===== src/rtl/fp16_pkg.sv =====
// Shared FP16 definitions for the sequential subtractor and the round/pack stage.
// Field widths, special encodings, FSM states and the operand unpack helper.
package fp16_pkg;
  localparam int EXP_W  = 5;
  localparam int FRAC_W = 10;
  localparam int SIG_W  = 14;

  localparam logic [EXP_W-1:0] EXP_MAX = 5'd31;
  localparam logic [15:0]      QNAN    = 16'h7E00;
  localparam logic [15:0]      POS_INF = 16'h7C00;

  typedef enum logic [2:0] {
    S_IDLE,
    S_UNPACK,
    S_ALIGN,
    S_OP,
    S_NORM,
    S_ROUND,
    S_DONE
  } state_e;

  typedef struct packed {
    logic             sign;
    logic [EXP_W-1:0] exp;
    logic [SIG_W-1:0] sig;
  } unp_t;

  // Subnormals get lead bit 0 and an effective exponent of 1.
  function automatic unp_t unpack(input logic [15:0] x);
    unp_t u;
    u.sign = x[15];
    u.exp  = (x[14:10] == '0) ? 5'd1 : x[14:10];
    u.sig  = {(|x[14:10]), x[FRAC_W-1:0], 3'b000};
    return u;
  endfunction
endpackage


===== src/rtl/fp16_round_pack.sv =====
// Combinational round-to-nearest-even, carry renormalise, overflow detect and pack
// of a 15-bit extended significand (fres[14] = leading position).
module fp16_round_pack
  import fp16_pkg::*;
(
  input  logic           sign_i,
  input  logic [5:0]     exp_i,
  input  logic [SIG_W:0] fres_i,
  output logic [15:0]    res_o,
  output logic           ovf_o
);
  logic        rup;
  logic [11:0] mant;
  logic [10:0] mant_n;
  logic [5:0]  exp_n;

  always_comb begin
    // fres[4] is the LSB; fres[3] guard, fres[2:0] round/sticky.
    rup  = fres_i[3] & ((|fres_i[2:0]) | fres_i[4]);
    mant = {1'b0, fres_i[SIG_W:4]} + {11'b0, rup};
    if (mant[11]) begin
      mant_n = mant[11:1];
      exp_n  = exp_i + 6'd1;
    end else begin
      mant_n = mant[10:0];
      exp_n  = exp_i;
    end
    ovf_o = (exp_n >= {1'b0, EXP_MAX});
    // A cleared leading bit means the result stayed subnormal: exponent field 0.
    if (ovf_o) res_o = {sign_i, POS_INF[14:0]};
    else       res_o = {sign_i, (mant_n[10] ? exp_n[4:0] : 5'd0), mant_n[9:0]};
  end
endmodule


===== src/rtl/fp16_sub_seq.sv =====
// Multi-cycle FP16 subtractor (res = a - b) with valid/ready on both sides.
// Define FP16_SUB_FAST_ALIGN_EN for single-cycle barrel align/normalise.
module fp16_sub_seq
  import fp16_pkg::*;
#(
  parameter int MAX_ALIGN = 14
) (
  input  logic        clk,
  input  logic        rst,
  input  logic [15:0] a,
  input  logic [15:0] b,
  input  logic        in_valid,
  output logic        in_ready,
  output logic [15:0] res,
  output logic        V,
  output logic        out_valid,
  input  logic        out_ready,
  output state_e      dbg_state_o
);
  // Handshake: a transfer happens on any edge where valid & ready are both 1;
  // the producer holds its data stable while valid=1 and ready=0.
  state_e         state_q;
  logic [15:0]    a_q, b_q, res_q;
  logic           sign1_q, sign2_q, v_q, out_valid_q;
  logic [5:0]     exp_q;
  logic [SIG_W-1:0] op1_q, op2_q;
  logic [4:0]     d_q;
  logic [SIG_W:0] fres_q, fres_d;

  unp_t       ua, ub, u1, u2;
  logic       a_big, special;
  logic [4:0] ediff, d_d;
  logic [15:0] rp_res;
  logic        rp_ovf;

  function automatic logic need_norm(input logic [SIG_W:0] f, input logic [5:0] e);
    return !f[SIG_W] && (e > 6'd1);
  endfunction

  always_comb begin
    ua      = unpack(a_q);
    ub      = unpack(b_q);
    a_big   = (a_q[14:0] >= b_q[14:0]);
    u1      = a_big ? ua : ub;
    u2      = a_big ? ub : ua;
    ediff   = u1.exp - u2.exp;
    d_d     = (ediff > 5'(MAX_ALIGN)) ? 5'(MAX_ALIGN) : ediff;
    special = (a_q[14:10] == EXP_MAX) | (b_q[14:10] == EXP_MAX);
    fres_d  = (sign1_q != sign2_q) ? ({1'b0, op1_q} - {1'b0, op2_q})
                                   : ({1'b0, op1_q} + {1'b0, op2_q});
  end

`ifdef FP16_SUB_FAST_ALIGN_EN
  logic             byp_q, spec_q;
  logic [3:0]       lz;
  logic [5:0]       nsh, exp_bar;
  logic [SIG_W:0]   fres_bar;
  logic [SIG_W-1:0] op2_bar, lost_mask;

  always_comb begin
    lz = 4'd15;
    for (int i = 0; i <= SIG_W; i++) if (fres_q[i]) lz = 4'(SIG_W - i);
    nsh       = ({2'b0, lz} < (exp_q - 6'd1)) ? {2'b0, lz} : (exp_q - 6'd1);
    fres_bar  = fres_q << nsh;
    exp_bar   = exp_q - nsh;
    lost_mask = ~({SIG_W{1'b1}} << d_q);
    op2_bar   = (op2_q >> d_q) | {{(SIG_W-1){1'b0}}, |(op2_q & lost_mask)};
  end
`else
  logic [SIG_W-1:0] op2_step;
  logic [SIG_W:0]   fres_sh;

  always_comb begin
    // Bits shifted out stay sticky in bit 0.
    op2_step = {1'b0, op2_q[SIG_W-1:2], op2_q[1] | op2_q[0]};
    fres_sh  = {fres_q[SIG_W-1:0], 1'b0};
  end
`endif

  fp16_round_pack u_round_pack (
    .sign_i (sign1_q),
    .exp_i  (exp_q),
    .fres_i (fres_q),
    .res_o  (rp_res),
    .ovf_o  (rp_ovf)
  );

  always_ff @(posedge clk) begin
    if (rst) begin
      state_q     <= S_IDLE;
      a_q         <= '0;
      b_q         <= '0;
      res_q       <= '0;
      v_q         <= 1'b0;
      out_valid_q <= 1'b0;
      sign1_q     <= 1'b0;
      sign2_q     <= 1'b0;
      exp_q       <= '0;
      op1_q       <= '0;
      op2_q       <= '0;
      d_q         <= '0;
      fres_q      <= '0;
`ifdef FP16_SUB_FAST_ALIGN_EN
      byp_q       <= 1'b0;
      spec_q      <= 1'b0;
`endif
    end else begin
      case (state_q)
        S_IDLE: if (in_valid) begin
          a_q     <= a;
          b_q     <= {~b[15], b[14:0]};
          state_q <= S_UNPACK;
        end
        S_UNPACK: begin
          sign1_q <= u1.sign;
          sign2_q <= u2.sign;
          exp_q   <= {1'b0, u1.exp};
          op1_q   <= u1.sig;
          op2_q   <= u2.sig;
          d_q     <= d_d;
          if (special) begin
            res_q <= QNAN;
            v_q   <= 1'b1;
          end
`ifdef FP16_SUB_FAST_ALIGN_EN
          spec_q  <= special;
          state_q <= S_ALIGN;
`else
          if (special) begin
            out_valid_q <= 1'b1;
            state_q     <= S_DONE;
          end else begin
            state_q <= (d_d == '0) ? S_OP : S_ALIGN;
          end
`endif
        end
        S_ALIGN: begin
`ifdef FP16_SUB_FAST_ALIGN_EN
          op2_q   <= op2_bar;
          state_q <= spec_q ? S_NORM : S_OP;
`else
          op2_q <= op2_step;
          d_q   <= d_q - 5'd1;
          if (d_q == 5'd1) state_q <= S_OP;
`endif
        end
        S_OP: begin
          fres_q <= fres_d;
          exp_q  <= exp_q + 6'd1;
          if (fres_d == '0) begin
            res_q <= 16'h0000;
            v_q   <= 1'b0;
          end
`ifdef FP16_SUB_FAST_ALIGN_EN
          byp_q   <= (fres_d == '0);
          state_q <= S_NORM;
`else
          if (fres_d == '0) begin
            out_valid_q <= 1'b1;
            state_q     <= S_DONE;
          end else begin
            state_q <= need_norm(fres_d, exp_q + 6'd1) ? S_NORM : S_ROUND;
          end
`endif
        end
        S_NORM: begin
`ifdef FP16_SUB_FAST_ALIGN_EN
          fres_q <= fres_bar;
          exp_q  <= exp_bar;
          if (spec_q) begin
            out_valid_q <= 1'b1;
            state_q     <= S_DONE;
          end else begin
            state_q <= S_ROUND;
          end
`else
          fres_q  <= fres_sh;
          exp_q   <= exp_q - 6'd1;
          state_q <= need_norm(fres_sh, exp_q - 6'd1) ? S_NORM : S_ROUND;
`endif
        end
        S_ROUND: begin
`ifdef FP16_SUB_FAST_ALIGN_EN
          if (!byp_q) begin
            res_q <= rp_res;
            v_q   <= rp_ovf;
          end
`else
          res_q <= rp_res;
          v_q   <= rp_ovf;
`endif
          out_valid_q <= 1'b1;
          state_q     <= S_DONE;
        end
        S_DONE: if (out_ready) begin
          out_valid_q <= 1'b0;
          state_q     <= S_IDLE;
`ifdef FP16_SUB_FAST_ALIGN_EN
          byp_q       <= 1'b0;
          spec_q      <= 1'b0;
`endif
        end
        default: state_q <= S_IDLE;
      endcase
    end
  end

  assign in_ready    = (state_q == S_IDLE);
  assign out_valid   = out_valid_q;
  assign res         = res_q;
  assign V           = v_q;
  assign dbg_state_o = state_q;
endmodule


===== config.mk =====
export PLATFORM = asap7
export DESIGN_NAME = fp16_sub_seq
export DESIGN_NICKNAME = d
export VERILOG_FILES = /design/src/rtl/fp16_pkg.sv /design/src/rtl/fp16_round_pack.sv /design/src/rtl/fp16_sub_seq.sv
export SDC_FILE = /design/constraint.sdc
export NUM_CORES = 1
export LEC_CHECK = 0
export ABC_AREA = 1
export BUFFER_PORTS_ARGS = -buffer_cell BUFx2_ASAP7_75t_R
export CORE_ASPECT_RATIO = 1.25
export CORE_MARGIN = 2
export CORE_UTILIZATION = 45
export CORNER = WC
export DETAILED_ROUTE_END_ITERATION = 6
export PLACE_DENSITY = 0.65
export SETUP_SLACK_MARGIN = 30.0
export SLEW_MARGIN = 20
export SYNTH_ARGS = -nofsm -noshare
export SYNTH_HDL_FRONTEND = slang
export SYNTH_SLANG_ARGS = --single-unit

===== constraint.sdc =====
# times in ps, capacitances in fF
create_clock -name clk -period 1380 [get_ports clk]
set_input_delay 276 -clock clk [delete_from_list [all_inputs] [get_ports clk]]
set_output_delay 276 -clock clk [all_outputs]
set_load 1 [all_outputs]

==> flow_metrics.py, run 1 <==
metrics = {
    "die": {
        "die_w_um": 18.8,
        "fp.dieArea_um2": 423,
        "rows": 67,
        "io_pins": 58,
        "die_h_um": 22.5,
        "start_util_pct": 46.2,
        "core_area_um2": 267,
    },
    "worst_setup_path": {
        "critPathBufInv": 0,
        "worstReg2RegStart": "op2_q[4]$_SDFFE_PP0P_",
        "reg2regPathDepth": 17,
        "startpoint": "op2_q[4]$_SDFFE_PP0P_",
        "path_depth": 17,
        "path_delay_family": "simple AND/OR/NAND/NOR gates",
        "crit_end": "out_valid$_SDFFE_PP0P_",
        "r2r_end": "out_valid$_SDFFE_PP0P_",
        "worstSetupEndpointType": "register",
        "start_kind": "register",
        "crit_required_ps": 1458,
        "critPathSlowestCell": "DFFHQNx1",
        "regToRegSetupSlack_ps": 534,
        "crit_chain": "NAND2x2 -> NOR2x1 -> NAND2x1 -> OAI21x1 -> NAND2x1 -> NAND2x1 -> AOI21x1 -> NOR2x2 -> NAND2x1 -> NOR2x1 -> AOI21x1 -> AOI21x1 -> OAI21x1 -> OAI21x1 -> NAND2x2 -> OAI21x1 -> AOI21x1",
        "path_class": "reg2reg",
        "cp.arrival_ps": 924,
        "worstPathMaxFanout": 18,
        "max_stage_delay_ps": 138,
    },
    "run_status": {
        "outcome": "finished, final reports clean",
    },
    "clocking": {
        "cts_tree": "built",
        "worstSkewPairLatency_ps": 102,
        "ctsRootBufferMaster": "BUFx4",
        "cts_max_level": 3,
        "clock_path_buffers": 2,
        "cts_buffers": 9,
        "clk_pin_slew_ps": 50,
        "cts_setup_buffers": 0,
        "cts_resized": 0,
        "cts_sinks": 106,
        "cts-hold-fix-buffers": 0,
    },
    "drt": {
        "post-route-drc-count": 0,
        "wl_per_cell_um": 1.91,
        "ant_nets": 0,
        "wl_m2_um": 972,
        "viasPerCell": 6.88,
        "dr.first_iter.drc_count": 199,
        "wirelength_um": 2310,
        "dr.pass1.iters": 4,
        "routed-wl-m4_um": 151,
        "via_count": 8343,
        "wl_m3_um": 1160,
    },
    "synthesis": {
        "syn_avg_cell_area_um2": 0.115,
        "ys.flop_type": "DFFHQNx1",
        "synthArstFlopShare_pct": 0,
        "synth-seq-area-share_pct": 25.1,
        "ys_types": 39,
        "yosysWarnings": 1,
        "synth_seq_cells": 106,
        "syn_nets": 1112,
        "syn_inst": 1075,
        "synthesis.area_um2": 123,
    },
    "finish": {
        "stdcell_area_um2": 128,
        "fillers": 1438,
        "n_antenna_cell": 0,
        "finalNetCount": 1112,
        "area_growth_pct": 4.23,
        "drive_gt1_share_pct": 24.5,
    },
    "place": {
        "dp_slack_ps": 540,
        "hpwl_um": 1880,
        "placed_area_um2": 126,
        "io_buffers": 57,
        "gp_congestion": 0.592,
    },
    "timing": {
        "finalCriticalPeriod_ps": 846,
        "hold_viol": 0,
        "skew_ps": 9.17,
        "slew_headroom_pct": 25.7,
        "slew_viol_final": 0,
        "fmax_mhz": 1180,
        "fin_crit_sh_pct": 61.3,
        "worst_slew_pin_slew_ps": 238,
        "fin_ws_ps": 534,
        "rsz0062_at_grt": "no",
        "fin_setup_tns_ps": 0,
        "finalSetupViolCount": 0,
    },
    "job": {
        "max-cap-violations": 0,
    },
    "hold_path": {
        "min_path_cells": 3,
        "hold_path_class": "reg2reg",
    },
    "global_route": {
        "grt_pass1_wl_um": 3730,
        "grt_max_degree": 54,
        "track_usage_pct": 6.65,
        "grt-ovfl-total": 0,
        "grt_pass1_vias": 7640,
    },
}
[area by class of cell]
cell class / count / area, um2 / area share, %
Timing Repair Buffer: 66 / 5.10 / 3.98
Sequential cell: 106 / 30.9 / 24.1
Inverter: 161 / 7.16 / 5.58
Tap cell: 134 / 3.91 / 3.04
Multi-Input combinational cell: 731 / 79.3 / 61.7
Clock inverter: 4 / 0.612 / 0.477
Clock buffer: 11 / 1.43 / 1.11
[cell families after synthesis]
group	Yosys count	synth area share [%]
compound gates	362	32.9
xor+xnor	31	4.04
fa+ha+maj	9	1.02
buf+inv	238	10.6
flops	106	25.1
simple gates	329	26.4
[worst min path at each step]
stage                      startpoint                      to
2_1_floorplan  out_valid$_SDFFE_PP0P_  out_valid$_SDFFE_PP0P_
3_3_place_gp      res[7]$_SDFFE_PP0P_     res[7]$_SDFFE_PP0P_
3_5_place_dp      res[4]$_SDFFE_PP0P_     res[4]$_SDFFE_PP0P_
4_1_cts           res[4]$_SDFFE_PP0P_     res[4]$_SDFFE_PP0P_
5_1_grt           res[4]$_SDFFE_PP0P_     res[4]$_SDFFE_PP0P_
6_report          res[4]$_SDFFE_PP0P_     res[4]$_SDFFE_PP0P_
[cells in the mapped netlist (5+ instances only)]
library cell / count / area, um2
OA211x2: 38 / 4.43
NOR2x2: 6 / 0.875
DFFHQNx1: 106 / 30.9
NOR3x1: 6 / 0.962
AND2x2: 37 / 3.24
XOR2x2: 25 / 4.01
AOI21x1: 100 / 11.7
AND3x1: 15 / 1.31
MAJx2: 8 / 1.05
AO21x1: 75 / 6.56
NAND2x2: 8 / 1.17
OAI21x1: 70 / 8.16
INVx1: 155 / 6.78
OA21x2: 38 / 3.88
XNOR2x2: 6 / 0.962
OR3x1: 17 / 1.49
AOI211x1: 5 / 0.875
BUFx2: 71 / 5.18
INVx2: 6 / 0.350
NAND3x1: 28 / 4.49
NOR2x1: 76 / 6.65
NAND2x1: 125 / 10.9
AO22x1: 23 / 3.02
[sequential cells by signal, summed over array words and instances, names as in the netlist]
name / flops
sign1_q: 1
b_q: 16
out_valid: 1
d_q: 5
fres_q: 15
V: 1
res: 16
exp_q: 6
a_q: 16
op2_q: 14
dbg_state_o: 3
op1_q: 11
sign2_q: 1
[routing by layer]
metal	GRT usage, %	part of all wire, %
M2	15.4	42
M3	13.8	50
M4	1.67	6.5
M5	1.20	1.1
M6	0	0
M7	0	0
[tightest hold or removal path: stages (launching register included)]
cell,delay (ps)
DFFHQNx1,79
INVx1,17
OAI21x1,12
AOI21x1,12
[stage by stage]
step,cells,hold slack (ps),utilization [%]
3_3_place_gp,1196,92.2,47.2
6_report,1213,91.7,48.1
2_1_floorplan,1075,95.8,-
5_1_grt,1213,95.0,48.1
3_5_place_dp,1196,92.7,47.2
4_1_cts,1211,92.7,48.0
[layout by cell type (no fill, tap or decap), drive strengths merged, types with 2 or more instances in the layout]
master / netlist / routed
NOR2: 82 / 82
AND3: 15 / 15
AO21: 77 / 77
AND2: 37 / 37
MAJ: 8 / 8
AO22: 23 / 23
AOI21: 100 / 100
OR2: 2 / 2
AOI211: 5 / 5
OR3: 17 / 17
XOR2: 25 / 25
INV: 161 / 164
NAND3: 29 / 29
XNOR2: 6 / 6
OAI21: 70 / 70
OA22: 3 / 3
AO32: 2 / 2
OAI22: 3 / 3
DFFHQN: 106 / 106
OA21: 38 / 38
BUF: 77 / 77
OA211: 38 / 38
OR5: 3 / 3
NAND2: 133 / 133
NOR3: 6 / 6
AND5: 3 / 3
AOI221: 2 / 2
Power of run 1 is not shown: default switching activity piles up to over one toggle a cycle in this logic, so the estimate is an artifact.
==> run 2: changes to the inputs <==
--- a/config.mk
+++ b/config.mk
@@ -5,7 +5,7 @@
 export SDC_FILE = /design/constraint.sdc
 export NUM_CORES = 1
 export LEC_CHECK = 0
-export ABC_AREA = 1
+export ABC_AREA = 0
 export BUFFER_PORTS_ARGS = -buffer_cell BUFx2_ASAP7_75t_R
 export CORE_ASPECT_RATIO = 1.25
 export CORE_MARGIN = 2
==> constraint.sdc (replaced) <==
# times in ps, capacitances in fF
create_clock -name clk -period 850 [get_ports clk]
set_input_delay 170 -clock clk [delete_from_list [all_inputs] [get_ports clk]]
set_output_delay 170 -clock clk [all_outputs]
set_load 1 [all_outputs]
==> run 2 against run 1 <==
Against the previous run: non-clock buffer count up 26; setup slack got worse by 460 ps; die area down 2.4%; clock-buffer cell count down 2; flip-flop and latch count unchanged; critical path type unchanged; fmax rose by 8.6%; utilization fell by 0.64 points; area after synthesis decreased by 2.9%.
==> flow_metrics.py, run 2 <==
metrics = {
    "synthesis": {
        "synth-seq-area-share_pct": 25.9,
        "ys_types": 46,
        "syn_nets": 1005,
        "yosysWarnings": 1,
        "synth_seq_cells": 106,
        "synthAdderAreaFrac_pct": 0.610,
        "synth_compound_area_share_pct": 33.0,
        "synthArstFlopShare_pct": 0,
        "synth_top_area_share_pct": 25.9,
        "synth_comb_area_leader": "compound AO/OA/AOI/OAI gates",
        "synthesis.area_um2": 120,
        "synth-simple-area-share_pct": 23.2,
        "synth.area.top_cells": "DFFHQNx1 26%, OA211x2 6.5%, BUFx2 6.2%",
        "synth.most_common_cell": "DFFHQNx1",
        "syn_inst": 968,
        "synth_common_cells": "106 x DFFHQNx1, 101 x BUFx2, 76 x INVx1",
        "syn_avg_cell_area_um2": 0.124,
        "yosys.area_share.xor_xnor_pct": 6.30,
        "ys.flop_type": "DFFHQNx1",
        "synth_top_cell_by_area": "DFFHQNx1",
    },
    "timing": {
        "skew_ps": 10.2,
        "finalCriticalPeriod_ps": 779,
        "slew_headroom_pct": 30.7,
        "slew_viol_final": 0,
        "fin_hold_ws_ps": 89.3,
        "fin_ws_ps": 71.0,
        "rsz0062_at_grt": "no",
        "fin_crit_sh_pct": 91.7,
        "fin_setup_tns_ps": 0,
        "finalSetupViolCount": 0,
        "worst_slew_pin_slew_ps": 222,
        "hold_viol": 0,
        "fmax_mhz": 1280,
    },
    "worst_setup_path": {
        "r2r_end": "res[14]$_SDFFE_PP0P_",
        "path_class": "reg2reg",
        "critPathSlowestCell": "DFFHQNx1",
        "max_stage_delay_ps": 103,
        "cp.arrival_ps": 858,
        "worstPathMaxFanout": 8,
        "crit_required_ps": 929,
        "critPathBufInv": 2,
        "path_delay_family": "simple AND/OR/NAND/NOR gates",
        "start_kind": "register",
        "worstReg2RegStart": "sign2_q$_SDFFE_PP0P_",
        "reg2regPathDepth": 15,
        "worstSetupEndpointType": "register",
        "regToRegSetupSlack_ps": 71,
        "crit_chain": "XOR2x2 -> OR2x2 -> XNOR2x2 -> FAx1 -> INVx1 -> AND3x1 -> OA21x2 -> OA33x2 -> AND4x1 -> OR5x1 -> AND4x2 -> OR2x2 -> OA21x2 -> BUFx2 -> AOI221x1",
    },
    "drt": {
        "ant_nets": 0,
        "via_count": 8497,
        "wl_per_cell_um": 2.19,
        "wirelength_um": 2380,
        "post-route-drc-count": 0,
        "viasPerCell": 7.82,
        "routed-wl-m4_um": 143,
        "wl_m2_um": 996,
        "dr.first_iter.drc_count": 195,
        "dr.pass1.iters": 4,
        "wl_m3_um": 1210,
    },
    "clocking": {
        "clk_pin_slew_ps": 53,
        "cts_sinks": 106,
        "cts_max_level": 3,
        "worstSkewPairLatency_ps": 103,
        "cts_tree": "built",
        "clock_path_buffers": 2,
        "ctsRootBufferMaster": "BUFx4",
        "cts_buffers": 9,
        "cts-hold-fix-buffers": 0,
    },
    "place": {
        "io_buffers": 57,
        "gp_congestion": 0.549,
        "hpwl_um": 1840,
        "dp_cells": 1068,
        "dp_slack_ps": 39.4,
    },
    "global_route": {
        "grt_max_degree": 41,
        "grt-ovfl-total": 0,
        "grt_pass1_wl_um": 3830,
        "track_usage_pct": 6.91,
        "grt_pass1_vias": 7692,
    },
    "finish": {
        "drive_gt1_share_pct": 38.2,
        "area_growth_pct": 2.83,
        "stdcell_count": 1087,
        "mostFrequentLayoutCell": "DFFHQNx1",
        "n_antenna_cell": 0,
        "finalNetCount": 987,
        "mostFrequentLayoutCells": "106 x DFFHQNx1, 88 x BUFx2, 75 x INVx1",
    },
    "die": {
        "die_h_um": 22.2,
        "io_pins": 58,
        "rows": 66,
        "core_area_um2": 259,
        "fp.dieArea_um2": 413,
        "die_w_um": 18.6,
        "start_util_pct": 46.2,
    },
    "hold_path": {
        "holdCritStartpoint": "res[14]$_SDFFE_PP0P_",
        "min_path_cells": 1,
        "min_delay_worst_endpoint": "res[14]$_SDFFE_PP0P_",
        "hold_path_class": "reg2reg",
    },
    "run_status": {
        "outcome": "finished, final reports clean",
    },
    "job": {
        "max-cap-violations": 0,
    },
}
run 2: metrics by stage:
step / instance area, um2 / util (%)
3_3_place_gp: 120 / 46.4
4_1_cts: 123 / 47.4
2_1_floorplan: 120 / -
6_report: 123 / 47.5
3_5_place_dp: 121 / 46.6
5_1_grt: 123 / 47.5
run 2: cell families (layout without fill, tap and decap cells):
family / count (synthesis) / after routing
AOI/OAI and AO/OA: 317 / 317
DFF: 106 / 106
xor gates and xnor gates: 47 / 47
and+or+nand+nor: 296 / 296
adders and majority gates: 5 / 5
buffers and inverters: 197 / 184
run 2: area by class of cell:
type / instances / area (um2)
tap: 132 / 3.85
multi-input combinational: 665 / 75.5
clock inverter: 7 / 1.25
timing repair buffer: 92 / 7.14
fill: 1397 / 136
clock buffer: 9 / 0.919
inverter: 76 / 3.35
sequential: 106 / 30.9
run 2: what timing repair did:
item	in CTS	in global routing
setup buffers	0	3
endpoints found under the setup margin	0	15
gates resized for setup	0	4
run 2: routing by layer:
metal / GRT usage (%) / vias up / share of wire (%)
M7: 0 / - / 0
M6: 0 / 0 / 0
M5: 0.996 / 0 / 1.3
M4: 1.73 / 25 / 6.0
M3: 14.6 / 292 / 51
M2: 15.9 / 4764 / 42
M1: - / 3416 / -
run 2: worst max-delay path by stage:
stage	slack, ps	to	start	cells past startpoint
floorplan	-12	V$_SDFFE_PP0P_	sign1_q$_SDFFE_PP0P_	18
global placement	49	res[2]$_SDFFE_PP0P_	sign2_q$_SDFFE_PP0P_	12
detailed placement	39	res[5]$_SDFFE_PP0P_	sign2_q$_SDFFE_PP0P_	12
CTS	30	V$_SDFFE_PP0P_	sign2_q$_SDFFE_PP0P_	13
global route	48	V$_SDFFE_PP0P_	sign2_q$_SDFFE_PP0P_	15
finish	71	res[14]$_SDFFE_PP0P_	sign2_q$_SDFFE_PP0P_	15
run 2: worst reg2reg max path, delay by kind of cell (launching register included):
kind	cells	stage delay (ps)
and+or+nand+nor	6	237
AOI/OAI and AO/OA	4	182
xor gates and xnor gates	2	119
DFF	1	103
buffers and inverters	2	78
adders and majority gates	1	39
Power of run 2 is left out for the same reason.
==> run 3: changes to the inputs <==
--- a/config.mk
+++ b/config.mk
@@ -11,6 +11,7 @@
 export CORE_MARGIN = 2
 export CORE_UTILIZATION = 45
 export CORNER = WC
+export CTS_BUF_LIST = BUFx8_ASAP7_75t_R
 export DETAILED_ROUTE_END_ITERATION = 6
 export PLACE_DENSITY = 0.65
 export SETUP_SLACK_MARGIN = 30.0
==> run 3 against run 2 <==
Against the previous run: hold slack gained 0.42 ps; global-route usage about the same; utilization grew 0.23 points; critical path type unchanged; flip-flop and latch count unchanged; highest routed layer unchanged; setup slack better by 3.3 ps.
==> flow_metrics.py, run 3 (synthesis gave the netlist of run 2 again) <==
metrics = {
    "timing": {
        "finalCriticalPeriod_ps": 776,
        "fmax_mhz": 1290,
        "worst_slew_pin_slew_ps": 221,
        "fin_crit_sh_pct": 91.3,
        "hold_viol": 0,
        "fin_setup_tns_ps": 0,
        "skew_ps": 6.40,
        "rsz0062_at_grt": "no",
        "slew_headroom_pct": 31.0,
        "finalSetupViolCount": 0,
        "slew_viol_final": 0,
    },
    "clocking": {
        "cts_tree": "built",
        "cts_buffers": 9,
        "clk_pin_slew_ps": 33,
        "clock_path_buffers": 2,
        "cts_max_level": 3,
        "cts_sinks": 106,
        "ctsRootBufferMaster": "BUFx8",
        "worstSkewPairLatency_ps": 83,
    },
    "worst_setup_path": {
        "crit_required_ps": 931,
        "max_stage_delay_ps": 100,
        "worstSetupEndpointType": "register",
        "crit_chain": "XOR2x2 -> OR2x2 -> XNOR2x2 -> FAx1 -> INVx1 -> AND3x1 -> OA21x2 -> OA33x2 -> AND4x1 -> OR5x1 -> AND4x2 -> OR2x2 -> OA21x2 -> BUFx3 -> AO32x1",
        "reg2regPathDepth": 15,
        "start_kind": "register",
        "path_class": "reg2reg",
        "worstPathMaxFanout": 10,
        "r2r_end": "res[3]$_SDFFE_PP0P_",
        "critPathSlowestCell": "DFFHQNx1",
        "cp.arrival_ps": 856,
        "regToRegSetupSlack_ps": 74,
        "worstReg2RegStart": "sign2_q$_SDFFE_PP0P_",
    },
    "hold_path": {
        "min_path_cells": 1,
        "min_delay_worst_endpoint": "res[14]$_SDFFE_PP0P_",
        "holdCritStartpoint": "res[14]$_SDFFE_PP0P_",
        "hold_path_class": "reg2reg",
    },
    "global_route": {
        "track_usage_pct": 6.95,
        "grt_max_degree": 41,
        "grt_pass1_wl_um": 3840,
        "grt_pass1_vias": 7698,
        "grt-ovfl-total": 0,
    },
    "finish": {
        "mostFrequentLayoutCell": "DFFHQNx1",
        "n_antenna_cell": 0,
        "finalNetCount": 986,
        "mostFrequentLayoutCells": "106 x DFFHQNx1, 87 x BUFx2, 75 x INVx1",
        "drive_gt1_share_pct": 38.2,
        "area_growth_pct": 3.32,
        "fillers": 1397,
    },
    "place": {
        "hpwl_um": 1840,
        "gp_congestion": 0.549,
        "io_buffers": 57,
    },
    "die": {
        "fp.dieArea_um2": 413,
        "core_area_um2": 259,
        "die_h_um": 22.2,
        "rows": 66,
        "io_pins": 58,
        "die_w_um": 18.6,
        "start_util_pct": 46.2,
    },
    "drt": {
        "ant_nets": 0,
        "viasPerCell": 7.90,
        "dr.first_iter.drc_count": 177,
        "post-route-drc-count": 0,
        "dr.pass1.iters": 4,
        "wirelength_um": 2390,
        "wl_per_cell_um": 2.20,
        "wl_m2_um": 998,
        "via_count": 8580,
        "wl_m3_um": 1210,
        "routed-wl-m4_um": 146,
    },
    "job": {
        "max-cap-violations": 0,
    },
    "run_status": {
        "outcome": "finished, final reports clean",
    },
}
-- run 3: cell types whose count changed in the layout (fill, tap and decap cells not counted) --
cell	previous run	this run
BUFx2	88	87
BUFx8	0	9
BUFx4	9	0
-- run 3: layout make-up --
type / count / area, um2 / share of cell area, %
sequential: 106 / 30.9 / 25.0
multi-input combinational: 665 / 75.5 / 61.1
clock inverter: 7 / 1.25 / 1.01
clock buffer: 9 / 1.57 / 1.27
timing repair buffer: 91 / 7.07 / 5.72
tap: 132 / 3.85 / 3.12
inverter: 76 / 3.35 / 2.71
-- run 3: what timing repair did --
action | in CTS | in global routing
setup buffers | 0 | 2
gates resized for setup | 0 | 4
endpoints found under the setup margin | 0 | 10
hold buffers | 0 | 0
-- run 3: how the worst max path moves through the flow --
stage                               from                  end  slack [ps]  depth (start not counted)
CTS                 sign2_q$_SDFFE_PP0P_       V$_SDFFE_PP0P_          35                         13
floorplan           sign1_q$_SDFFE_PP0P_       V$_SDFFE_PP0P_         -12                         18
detailed placement  sign2_q$_SDFFE_PP0P_  res[5]$_SDFFE_PP0P_          39                         12
global route        sign2_q$_SDFFE_PP0P_       V$_SDFFE_PP0P_          50                         16
global placement    sign2_q$_SDFFE_PP0P_  res[2]$_SDFFE_PP0P_          49                         12
finish              sign2_q$_SDFFE_PP0P_  res[3]$_SDFFE_PP0P_          74                         15
-- run 3: metal layers --
layer,part of all wire (%),up-vias,GRT usage [%]
M7,0,-,0
M6,0,0,0
M5,1.5,0,1.32
M4,6.1,29,1.56
M3,51,329,14.6
M2,42,4808,15.9
M1,-,3414,-
-- run 3: worst max-delay path: cells and delay by family (launching register included) --
family | cells | cell delay (ps)
buffers and inverters | 2 | 74
adder cells (fa/ha/maj) | 1 | 39
AO/OA/AOI/OAI | 4 | 205
XOR/XNOR | 2 | 119
flip-flops | 1 | 100
AND/OR/NAND/NOR | 6 | 235
-- run 3: per-stage QoR --
stage               instance area [um2]  instances  hold WS, ps  utilization [%]  setup slack (ps)
global placement                    120       1066         90.4             46.4              49.2
CTS                                 123       1084         90.7             47.6              34.8
floorplan                           120        968         85.2                -             -12.3
global route                        124       1086         94.5             47.7              49.6
detailed placement                  121       1068         88.5             46.6              39.4
finish                              124       1086         89.7             47.7              74.3
Power of run 3 is left out for the same reason.
